<file path="src/rtl/ram_dp_async_read.sv">
// Simple dual-port RAM: one clocked write port and one combinational read port.
// An asynchronous active-low reset clears every word of the array.
module ram_dp_async_read #(
    parameter  int WIDTH     = 8,
    parameter  int DEPTH     = 16,
    localparam int DEPTH_LOG = (DEPTH > 1) ? $clog2(DEPTH) : 1
) (
    input  logic                 clk,
    input  logic                 rst_n,
    input  logic                 we_n,
    input  logic [DEPTH_LOG-1:0] addr_wr,
    input  logic [WIDTH-1:0]     data_wr,
    input  logic [DEPTH_LOG-1:0] addr_rd,
    output logic [WIDTH-1:0]     data_rd
);

    localparam bit POW2 = (DEPTH == (1 << DEPTH_LOG));

    logic [WIDTH-1:0] r_mem [DEPTH];
    logic             w_wr_in_range;
    logic             w_rd_in_range;
    logic             w_wr_fire;

    // With a power-of-two depth every address is legal, so no range compare is built.
    generate
        if (POW2) begin : g_full_range
            assign w_wr_in_range = 1'b1;
            assign w_rd_in_range = 1'b1;
        end else begin : g_partial_range
            assign w_wr_in_range = (int'(addr_wr) < DEPTH);
            assign w_rd_in_range = (int'(addr_rd) < DEPTH);
        end
    endgenerate

    // An X/Z on we_n never compares equal to 0, so it cannot trigger a write.
    assign w_wr_fire = (we_n === 1'b0) && w_wr_in_range;

    always_ff @(posedge clk or negedge rst_n) begin
        if (!rst_n) begin
            for (int i = 0; i < DEPTH; i++) begin
                r_mem[i] <= '0;
            end
        end else if (w_wr_fire) begin
            r_mem[addr_wr] <= data_wr;
        end
    end

    // No bypass of data_wr: the read port only ever sees committed storage.
    always_comb begin
        data_rd = '0;
        if (w_rd_in_range) begin
            data_rd = r_mem[addr_rd];
        end
    end

endmodule

</file>
<file path="config.mk">
export PLATFORM = asap7
export DESIGN_NAME = ram_dp_async_read
export DESIGN_NICKNAME = d
export VERILOG_FILES = /design/src/rtl/ram_dp_async_read.sv
export SDC_FILE = /design/constraint.sdc
export NUM_CORES = 1
export LEC_CHECK = 0
export ABC_AREA = 1
export BUFFER_PORTS_ARGS = -buffer_cell BUFx2_ASAP7_75t_R
export CORE_ASPECT_RATIO = 1.5
export CORE_MARGIN = 2.5
export CORE_UTILIZATION = 56
export CORNER = TC
export DETAILED_ROUTE_END_ITERATION = 8
export PLACE_DENSITY = 0.78
export SYNTH_ARGS = -nofsm -noshare
export SYNTH_HDL_FRONTEND = slang
export SYNTH_SLANG_ARGS = --single-unit
</file>
<file path="constraint.sdc">
# times in ps, capacitances in fF
create_clock -name clk -period 230 [get_ports clk]
set_input_delay 57.5 -clock clk [delete_from_list [all_inputs] [get_ports clk]]
set_output_delay 57.5 -clock clk [all_outputs]
set_load 2 [all_outputs]
</file>
# Word-level counts from Yosys, hierarchy flattened
# Index checks and enable logic that the tools add are counted.
[totals]
regBits = 128
input_bits = 19
out_inout_bits = 8
wordCells = 29
[classes]
n_lt_le_gt_ge = 3
eq_ne = 1
mux = 6
bitwise = 2
reduce_logical = 1
[ops]
columns = ["op", "count"]
rows = [
  ["bitwise mux 128 bit", 1],
  ["binary-select mux 8 bit (select 4 bit)", 1],
  ["demux 8 bit (select 4 bit)", 1],
  ["2-to-1 mux 8 bit", 3],
  ["greater-or-equal comparator 5 bit (second input constant)", 2],
  ["NOT 4 -> 5 bit", 2],
  ["< comparator 5 x 1 -> 1 bit (second input constant)", 1],
  ["case equality test 1 bit (second input constant)", 1],
  ["logical AND 1 bit", 1],
]

# Logic depth before layout (Yosys ltp)
# Gate-level depths: netlist of the first run.
[logic_depth]
ltp_word = 6
mapped_depth = 8
depth_no_buf = 6

# Least setup slack after synthesis of the first run
# Ideal clock, no wire load.
[synth_timing]
kind = "input to output"
start = "input addr_rd[2]"
end = "output data_rd[1]"
arrival_time_ps = 196.5
required_time_ps = 172.5
path_slack_ps = -24.0
path_stages = 7
path_buffers = 2
path_cell_list = "BUFx3 -> INVx2 -> BUFx6f -> AOI21x1 -> AOI21x1 -> NAND2x1 -> NAND2x1"
[synth_via]
elab_chain_cells = 4
[synth_rtl]
columns = ["element", "line", "source"]
rows = [
  ["start, declared", "13", "input logic [DEPTH_LOG-1:0] addr_rd,"],
  ["NOT 4 -> 5 bit (not written as such)", "52", "data_rd = r_mem[addr_rd];"],
  ["binary-select mux 8 bit (select 4 bit)", "52", ""],
  ["2-to-1 mux 8 bit (not written as such) (2 in a row)", "52", ""],
  ["end, declared", "14", "output logic [WIDTH-1:0] data_rd"],
]
# Every way passes these cells. The select of a mux whose other input is x is not followed.

# Worst setup path after layout of the first run
[layout_timing]
start = "register r_mem[1] in the netlist's numbering"
end = "output data_rd[1]"
[layout_via]
elab_chain_cells = 3
[layout_rtl]
columns = ["element", "line", "source"]
rows = [
  ["start, declared", "19", "logic [WIDTH-1:0] r_mem [DEPTH];"],
  ["start signal, assigned by index", "44", "r_mem[addr_wr] <= data_wr;"],
  ["binary-select mux 8 bit (select 4 bit)", "52", ""],
  ["2-to-1 mux 8 bit (not written as such) (2 in a row)", "52", ""],
]
# Every way passes these cells. The select of a mux whose other input is x is not followed.

==> flow_metrics.tcl, run 1 <==
set metrics [dict create \
    status "finished, violations left" \
    violations "negative setup slack" \
    via_per_inst 7.02 \
    critPathMaxFanout 2 \
    route.m3.wl_um 1240 \
    core.rowCount 61 \
    crit_start "r_mem[1]$_DFFE_PN0P_" \
    dpl.hpwl_um 1550 \
    cts_tree "done" \
    cts_sinks 128 \
    p_per_area_nw_per_um2 17400 \
    hold_viol_final 0 \
    fin_worst_skew_ps 0 \
    boundaryPins 27 \
    total_power_mw 2.20 \
    dieArea_um2 353 \
    drt-wirelength-per-cell_um 2.18 \
    finalNonFillerCells 1050 \
    path_buf_inv 1 \
    grt_use_total_pct 7.84 \
    syn_area_per_cell_um2 0.149 \
    whs_ps 4.86 \
    crit_family "flip-flops" \
    dr.pass1.iters 4 \
    ys_ff_latch 128 \
    critPathLaunchType "flop" \
    gr-total-overflow 0 \
    critPathSlowestCell "DFFASRHQNx1" \
    clock_path_buffers 2 \
    vdd_drop_max_v 0.0102 \
    cp_common_cell "NAND2x1" \
    vias 7375 \
    clkTransAtPathRegs_ps 15 \
    top_register "r_mem" \
    synth_flop_cell "DFFASRHQNx1" \
    n_antenna_cell 0 \
    cap_violations 0 \
    yosys_warnings 1 \
    cts-root-buf "BUFx4" \
    place_inst 971 \
    crit_path_end_kind "output pin" \
    hp-class "in -> async" \
    path_cells "NOR2x1, OAI21x1, AOI21x1, NAND2x1, NAND2x1, BUFx3" \
    rsz0062_at_grt "true" \
    synth_area_leaders "DFFASRHQNx1 46%, NAND2x1 15%, OA21x2 11%" \
    postRouteAntennaNets 0 \
    utilization_pct 68.9 \
    die_h_um 21.8 \
    wl_m4_um 238 \
    final_cell_area_um2 126 \
    syn_to_final_growth_pct 20.1 \
    setup_tns_ps -656 \
    max_freq_mhz 3160 \
    h-tree-depth 4 \
    place_ws_ps -63.6 \
    p_leak_nw 87.3 \
    initial_core_util_pct 57.4 \
    fin_crit_sh_pct 137 \
    setup_viol 8 \
    timing.final.ws_setup_ps -86.2 \
    grt_max_degree 90 \
    drive_gt1_share_pct 33.0 \
    portBuffers 26 \
    grt_pass1_vias 6657 \
    drc 0 \
    arrival_ps 259 \
    yosysUniqueCellTypes 21 \
    maxSlewHeadroom_pct 37.3 \
    slew_viol_final 0 \
    insertion_delay_ps 87 \
    synthArstFlopShare_pct 100 \
    synth_area_um2 105 \
    layout_min_cycle_time_ps 316 \
    ys_seq_area_share_pct 46.1 \
    slowest_delay_ps 67 \
    wl_um 2290 \
    globalplace.congestion 0.586 \
    synth_top_cells_by_count "177 x NAND2x1, 128 x DFFASRHQNx1, 117 x OA21x2" \
    layout.nets 934 \
    synth.largest_area_cell "DFFASRHQNx1" \
    synth_most_common_cell "NAND2x1" \
    reg2reg_from "r_mem[12]$_DFFE_PN0P_" \
    fp.coreArea_um2 183 \
    largest_register_ffs 128 \
    crit_required_ps 173 \
    placed_area_um2 116 \
    synth_top_area_share_pct 46.1 \
    dieWidth_um 16.2 \
    reg_top3 "r_mem (128)" \
    worst_pin_slew_ps 201 \
    cts_buffers 17 \
    drt_iter0_drc 206 \
    syn_inst 705 \
    worstSetupPathType "reg -> out" \
    grt_pass1_wl_um 3550 \
    wl_m2_um 757 \
]
## worst register-to-register path: stages, from the launching register on
cell and delay, ps:
DFFASRHQNx1 67, BUFx3 26, BUFx3 17, NAND2x1 11, OA21x2 24
## area by class of cell
type,instances,area [µm²]
Multi-Input combinational cell,504,50.9
Fill cell,928,56.9
Sequential cell,128,48.5
Timing Repair Buffer,114,10.9
Tap cell,122,3.56
Clock inverter,12,1.60
Inverter,22,1.18
Clock buffer,20,3.98
Tie cell,128,5.60
## path summary, 6_finish.rpt
kind,endpoint,slack (ps),depth (start not counted)
worst min-delay path,r_mem[90]$_DFFE_PN0P_,5,3
worst max register to register,r_mem[12]$_DFFE_PN0P_,70,4
min in group clk,r_mem[8]$_DFFE_PN0P_,6,2
worst min register to register,r_mem[42]$_DFFE_PN0P_,70,2
worst max-delay path,data_rd[1],-86,6
max in group asynchronous,r_mem[121]$_DFFE_PN0P_,152,3
## metal layers
layer	part of all wire, %	global-route usage (%)	up-vias
M1	-	-	2618
M2	33	16.7	4194
M3	54	17.0	505
M4	10	2.18	58
M5	2.3	1.99	0
M6	0	0	0
M7	0	0	-
## layout by cell type, fill, tap and decap left out, types with 16 or more instances in the layout
cell type,count
NAND2x1,176
DFFASRHQNx1,128
TIEHIx1,128
OA21x2,117
AOI21x1,91
BUFx3,82
OAI21x1,32
AO21x1,24
NOR2x1,22
BUFx10,21
BUFx2,18
NAND2x2,16
## where the power goes
part	switching [mW]	internal (mW)
Sequential	0.110	0.794
Combinational	0.275	0.331
Clock	0.305	0.388
## kinds of logic after synthesis
family / synth area share, %
AO/OA/AOI/OAI: 27.0
buffers and inverters: 5.46
flip-flops: 46.1
other: 0.0416
AND/OR/NAND/NOR: 21.4
## repair_timing
action                                  CTS  global route
cloned                                    0             0
hold endpoints to repair                  6             0
setup buffers                            34            12
hold buffers                              1             0
endpoints found under the setup margin    8             8
resized for setup                         8             1
pin swaps                                58            20
Power figures use the tool's default switching activity.
==> run 2: changes to the inputs <==
--- a/config.mk
+++ b/config.mk
@@ -13,6 +13,7 @@
 export CORNER = TC
 export DETAILED_ROUTE_END_ITERATION = 8
 export PLACE_DENSITY = 0.78
+export RECOVER_POWER = 100
 export SYNTH_ARGS = -nofsm -noshare
 export SYNTH_HDL_FRONTEND = slang
 export SYNTH_SLANG_ARGS = --single-unit
==> run 2 against run 1 <==
Compared with the run above: the flow finishes with violations (max-slew violations, negative setup slack); clock power hardly changed; critical endpoint unchanged; worst setup slack barely moved; final cell count unchanged; worst hold slack better by 1.9 ps; via count decreased by 1.2%; clock-buffer cell count is the same; combinational power shrank 0.8%; routed wire length decreased by 0.39%; global-route usage stayed put; die area unchanged; non-clock buffer count unchanged.
==> flow_metrics.tcl, run 2 (synthesized netlist as in run 1, its figures left out) <==
set metrics [dict create \
    vdd_drop_max_v 0.0102 \
    h-tree-depth 4 \
    violations "max-slew violations, negative setup slack" \
    portBuffers 26 \
    top_usage_layer "M3" \
    fillers 948 \
    postRouteAntennaNets 0 \
    hold_viol_final 0 \
    worstSetupPathType "reg -> out" \
    fin_worst_skew_ps 0 \
    arrival_ps 259 \
    grt_use_total_pct 7.84 \
    globalplace.congestion 0.586 \
    timing.final.ws_setup_ps -86.2 \
    vias 7283 \
    critPathLaunchType "flop" \
    core.rowCount 61 \
    die_h_um 21.8 \
    drt_iter0_drc 211 \
    via_per_inst 6.94 \
    n_antenna_cell 0 \
    cts_sinks 128 \
    crit_path_end_kind "output pin" \
    wl_m2_um 753 \
    grt_pass1_wl_um 3550 \
    layout.nets 934 \
    drive_gt1_share_pct 31.7 \
    cts-root-buf "BUFx4" \
    layout_min_cycle_time_ps 316 \
    syn_to_final_growth_pct 19.0 \
    clock_path_buffers 2 \
    critPathMaxFanout 2 \
    gr-total-overflow 0 \
    dieWidth_um 16.2 \
    dr.pass1.iters 4 \
    max_freq_mhz 3160 \
    boundaryPins 27 \
    crit_required_ps 173 \
    clkTransAtPathRegs_ps 16 \
    grt_use_m2_pct 16.7 \
    grt_use_m3_pct 17.0 \
    grt_pass1_vias 6657 \
    fin_crit_sh_pct 137 \
    drt-wirelength-per-cell_um 2.17 \
    wl_m4_um 240 \
    setup_tns_ps -776 \
    p_per_area_nw_per_um2 17600 \
    cts_tree "done" \
    top_register "r_mem" \
    route.m3.wl_um 1230 \
    status "finished, violations left" \
    dpl.hpwl_um 1550 \
    hp-class "in -> reg" \
    largest_register_ffs 128 \
    grt_use_m4_pct 2.18 \
    final_cell_area_um2 125 \
    layout_commonest_cell "NAND2x1" \
    initial_core_util_pct 57.4 \
    insertion_delay_ps 86 \
    worst_pin_slew_ps 411 \
    fp.coreArea_um2 183 \
    cap_violations 0 \
    rsz0062_at_grt "true" \
    utilization_pct 68.3 \
    drc 0 \
    placed_area_um2 116 \
    maxSlewHeadroom_pct -28.4 \
    final_cell_mix "183 x NAND2x1, 128 x DFFASRHQNx1, 128 x TIEHIx1, 117 x OA21x2, 91 x AOI21x1" \
    place_ws_ps -63.6 \
    grt_max_degree 90 \
    setup_viol 38 \
    dieArea_um2 353 \
    p_leak_nw 85.3 \
    reg_top3 "r_mem (128)" \
    wl_um 2280 \
    cts_buffers 17 \
    slew_viol_final 90 \
]
-- run 2: what timing repair did --
| action | 4_1_cts | 5_1_grt |
|---|---|---|
| pin swaps | 58 | 20 |
| setup endpoints to repair | 8 | 8 |
| setup buffers | 34 | 12 |
| hold endpoints to repair | 6 | 0 |
| hold buffers | 1 | 0 |
| gates resized for setup | 8 | 1 |
-- run 2: where the power goes --
part / leakage (nW) / internal (mW) / switching, mW / total, mW
combinational: 53.5 / 0.328 / 0.273 / 0.601
clock: 7.40 / 0.388 / 0.306 / 0.694
sequential: 24.5 / 0.795 / 0.109 / 0.905
total: 85.3 / 1.51 / 0.688 / 2.20
-- run 2: path summary, 6_finish.rpt --
kind	startpoint	end	slack, ps	cells past startpoint
max in group asynchronous	rst_n	r_mem[121]$_DFFE_PN0P_	48	3
setup reg to reg	r_mem[12]$_DFFE_PN0P_	r_mem[12]$_DFFE_PN0P_	69	4
setup / recovery	r_mem[1]$_DFFE_PN0P_	data_rd[1]	-86	6
hold / removal	data_wr[0]	r_mem[8]$_DFFE_PN0P_	7	2
min in group asynchronous	rst_n	r_mem[89]$_DFFE_PN0P_	29	3
hold reg to reg	r_mem[72]$_DFFE_PN0P_	r_mem[72]$_DFFE_PN0P_	70	2
-- run 2: cell type report --
| type | count | area [µm²] | area share [%] |
|---|---|---|---|
| clock buffer | 20 | 3.98 | 3.18 |
| tap | 122 | 3.56 | 2.84 |
| timing repair buffer | 114 | 10.6 | 8.44 |
| sequential | 128 | 48.5 | 38.8 |
| inverter | 22 | 1.15 | 0.921 |
| tie | 128 | 5.60 | 4.48 |
| clock inverter | 12 | 1.60 | 1.28 |
| multi-input combinational | 504 | 50.1 | 40.1 |
-- run 2: critical path, stage by stage (launching register included) --
cell and delay, ps:
DFFASRHQNx1 67, NOR2x1 22, OAI21x1 18, AOI21x1 14, NAND2x1 19, NAND2x1 10, BUFx3 20
-- run 2: stage by stage --
step	hold WS (ps)	std cells	total power [mW]
after detailed placement	70.0	971	1.44
after global placement	69.8	971	1.43
after CTS	5.57	1038	2.18
after global routing	4.21	1050	2.25
final	6.78	1050	2.20
after floorplan	36.3	832	1.35
-- run 2: routing by layer --
metal	up-vias	part of all wire, %
M2	4140	33
M7	-	0
M4	51	11
M1	2618	-
M6	0	0
M5	0	2.3
M3	474	54
==> run 3: changes to the inputs <==
--- a/config.mk
+++ b/config.mk
@@ -9,10 +9,10 @@
 export BUFFER_PORTS_ARGS = -buffer_cell BUFx2_ASAP7_75t_R
 export CORE_ASPECT_RATIO = 1.5
 export CORE_MARGIN = 2.5
-export CORE_UTILIZATION = 56
+export CORE_UTILIZATION = 30
 export CORNER = TC
 export DETAILED_ROUTE_END_ITERATION = 8
-export PLACE_DENSITY = 0.78
+export GPL_TIMING_DRIVEN = 0
 export RECOVER_POWER = 100
 export SYNTH_ARGS = -nofsm -noshare
 export SYNTH_HDL_FRONTEND = slang
==> run 3 against run 2 <==
Compared with the run above: worst setup slack better by 5.2 ps; the run ends with negative setup slack unresolved; register-to-register slack better by 3 ps; fmax is 1.7% higher; worst hold slack improved by 4.8 ps; routed wire length up 18%.
==> flow_metrics.tcl, run 3 (synthesized netlist as in run 1, its figures left out) <==
set metrics [dict create \
    status "finished, violations left" \
    violations "negative setup slack" \
    critPathMaxFanout 2 \
    drt-wirelength-per-cell_um 2.43 \
    hold_viol_final 0 \
    cts_sinks 128 \
    crit_required_ps 173 \
    die_h_um 27.9 \
    wl_um 2690 \
    dr.pass1.iters 4 \
    clock_path_buffers 2 \
    portBuffers 22 \
    postRouteAntennaNets 0 \
    grt_pass1_vias 6476 \
    h-tree-depth 4 \
    fin_worst_skew_ps 0 \
    insertion_delay_ps 77 \
    critPathLaunchType "flop" \
    slew_viol_final 0 \
    boundaryPins 27 \
    fp.coreArea_um2 345 \
    core.rowCount 84 \
    final_cell_mix "192 x NAND2x1, 128 x DFFASRHQNx1, 128 x TIEHIx1, 117 x OA21x2, 91 x AOI21x1" \
    layout_commonest_cell "NAND2x1" \
    grt_pass1_wl_um 3970 \
    vdd_drop_max_v 0.00802 \
    top_register "r_mem" \
    layout_min_cycle_time_ps 311 \
    layout.nets 947 \
    cap_violations 0 \
    n_antenna_cell 0 \
    setup_tns_ps -656 \
    grt_use_total_pct 5.80 \
    fillers 1679 \
    max_freq_mhz 3220 \
    path_cells "AOI21x1, OAI21x1, AOI21x1, NAND2x1, NAND2x1, BUFx3" \
    dieWidth_um 20.3 \
    reg2regPathDepth 4 \
    dieArea_um2 567 \
    slowest_delay_ps 63 \
    worst_pin_slew_ps 266 \
    cts_buffers 17 \
    gr-total-overflow 0 \
    critPathSlowestCell "DFFASRHQNx1" \
    grt_max_degree 55 \
    timing.final.ws_setup_ps -80.9 \
    p_per_area_nw_per_um2 19100 \
    arrival_ps 253 \
    multi_input_area_um2 49.6 \
    path_buf_inv 1 \
    clkTransAtPathRegs_ps 12 \
    syn_to_final_growth_pct 23.0 \
    reg_top3 "r_mem (128)" \
    via_per_inst 6.56 \
    place_inst 1024 \
    vias 7273 \
    drt_iter0_drc 156 \
    crit_family "flip-flops" \
    initial_core_util_pct 30.4 \
    r2r-end "r_mem[55]$_DFFE_PN0P_" \
    cts_tree "done" \
    seq_area_um2 48.5 \
    reg2reg_from "r_mem[55]$_DFFE_PN0P_" \
    globalplace.congestion 0.591 \
    cts-root-buf "BUFx8" \
    largest_register_ffs 128 \
    p_leak_nw 91.0 \
    worstSetupPathType "reg -> out" \
    regToRegSetupSlack_ps 72 \
    fin_crit_sh_pct 135 \
    drc 0 \
    crit_path_end_kind "output pin" \
    maxSlewHeadroom_pct 16.8 \
    setup_viol 17 \
    hp-class "in -> async" \
    drive_gt1_share_pct 31.6 \
    rsz0062_at_grt "true" \
    finalNonFillerCells 1108 \
    dpl.hpwl_um 1970 \
]
-- run 3: how the worst max path moves through the flow --
| stage | from | endpoint | slack, ps | cells after the start |
|---|---|---|---|---|
| final | r_mem[90]$_DFFE_PN0P_ | data_rd[2] | -81 | 6 |
| after global placement | addr_rd[0] | data_rd[5] | -66 | 8 |
| after detailed placement | addr_rd[0] | data_rd[4] | -66 | 8 |
| after CTS | r_mem[60]$_DFFE_PN0P_ | data_rd[4] | -83 | 6 |
| after global routing | r_mem[90]$_DFFE_PN0P_ | data_rd[2] | -88 | 6 |
| after floorplan | addr_rd[0] | data_rd[6] | -13 | 8 |
-- run 3: metrics by stage --
step | utilization, % | setup WS (ps) | hold WS [ps] | area (µm²) | power [mW]
after floorplan | - | -12.8 | 36.3 | 112 | 1.35
after global placement | 34.3 | -66.2 | 69.9 | 119 | 1.43
after detailed placement | 34.6 | -65.8 | 69.8 | 119 | 1.44
after CTS | 37.8 | -82.6 | 5.98 | 130 | 2.47
after global routing | 37.4 | -88.3 | 11.5 | 129 | 2.54
final | 37.4 | -80.9 | 11.6 | 129 | 2.47
-- run 3: repair_timing --
action | 4_1_cts | 5_1_grt
pin swaps | 29 | 25
endpoints found under the setup margin | 8 | 8
setup buffers | 37 | 15
hold buffers | 1 | 0
resized for setup | 8 | 0
hold endpoints to repair | 29 | 0
-- run 3: worst reg2reg max path: cells and delay by family (launching register included) --
| kind | cells | stage delay [ps] |
|---|---|---|
| simple gates | 1 | 12 |
| flops | 1 | 63 |
| compound gates | 1 | 24 |
| buf+inv | 2 | 43 |
-- run 3: power by group --
group / switching, mW / internal (mW) / total [mW]
combinational: 0.274 / 0.328 / 0.603
sequential: 0.105 / 0.797 / 0.902
clock: 0.297 / 0.672 / 0.969
-- run 3: area by class of cell --
class	count	area share, %
buffer	50	4.24
clock buffer	30	5.79
multi-input combinational	504	38.4
tap	168	3.79
tie	128	4.33
inverter	22	0.891
sequential	128	37.5
timing repair buffer	77	5.02
clock inverter	1	0.0564
-- run 3: per-layer routing --
| layer | GRT usage, % | routed length (µm) | share of wire, % | vias up |
|---|---|---|---|---|
| M1 | - | - | - | 2643 |
| M2 | 12.4 | 1010 | 38 | 4290 |
| M3 | 12.5 | 1430 | 53 | 303 |
| M4 | 1.10 | 161 | 6.0 | 37 |
| M5 | 1.99 | 78 | 2.9 | 0 |
| M6 | 0 | 0 | 0 | 0 |
| M7 | 0 | 0 | 0 | - |
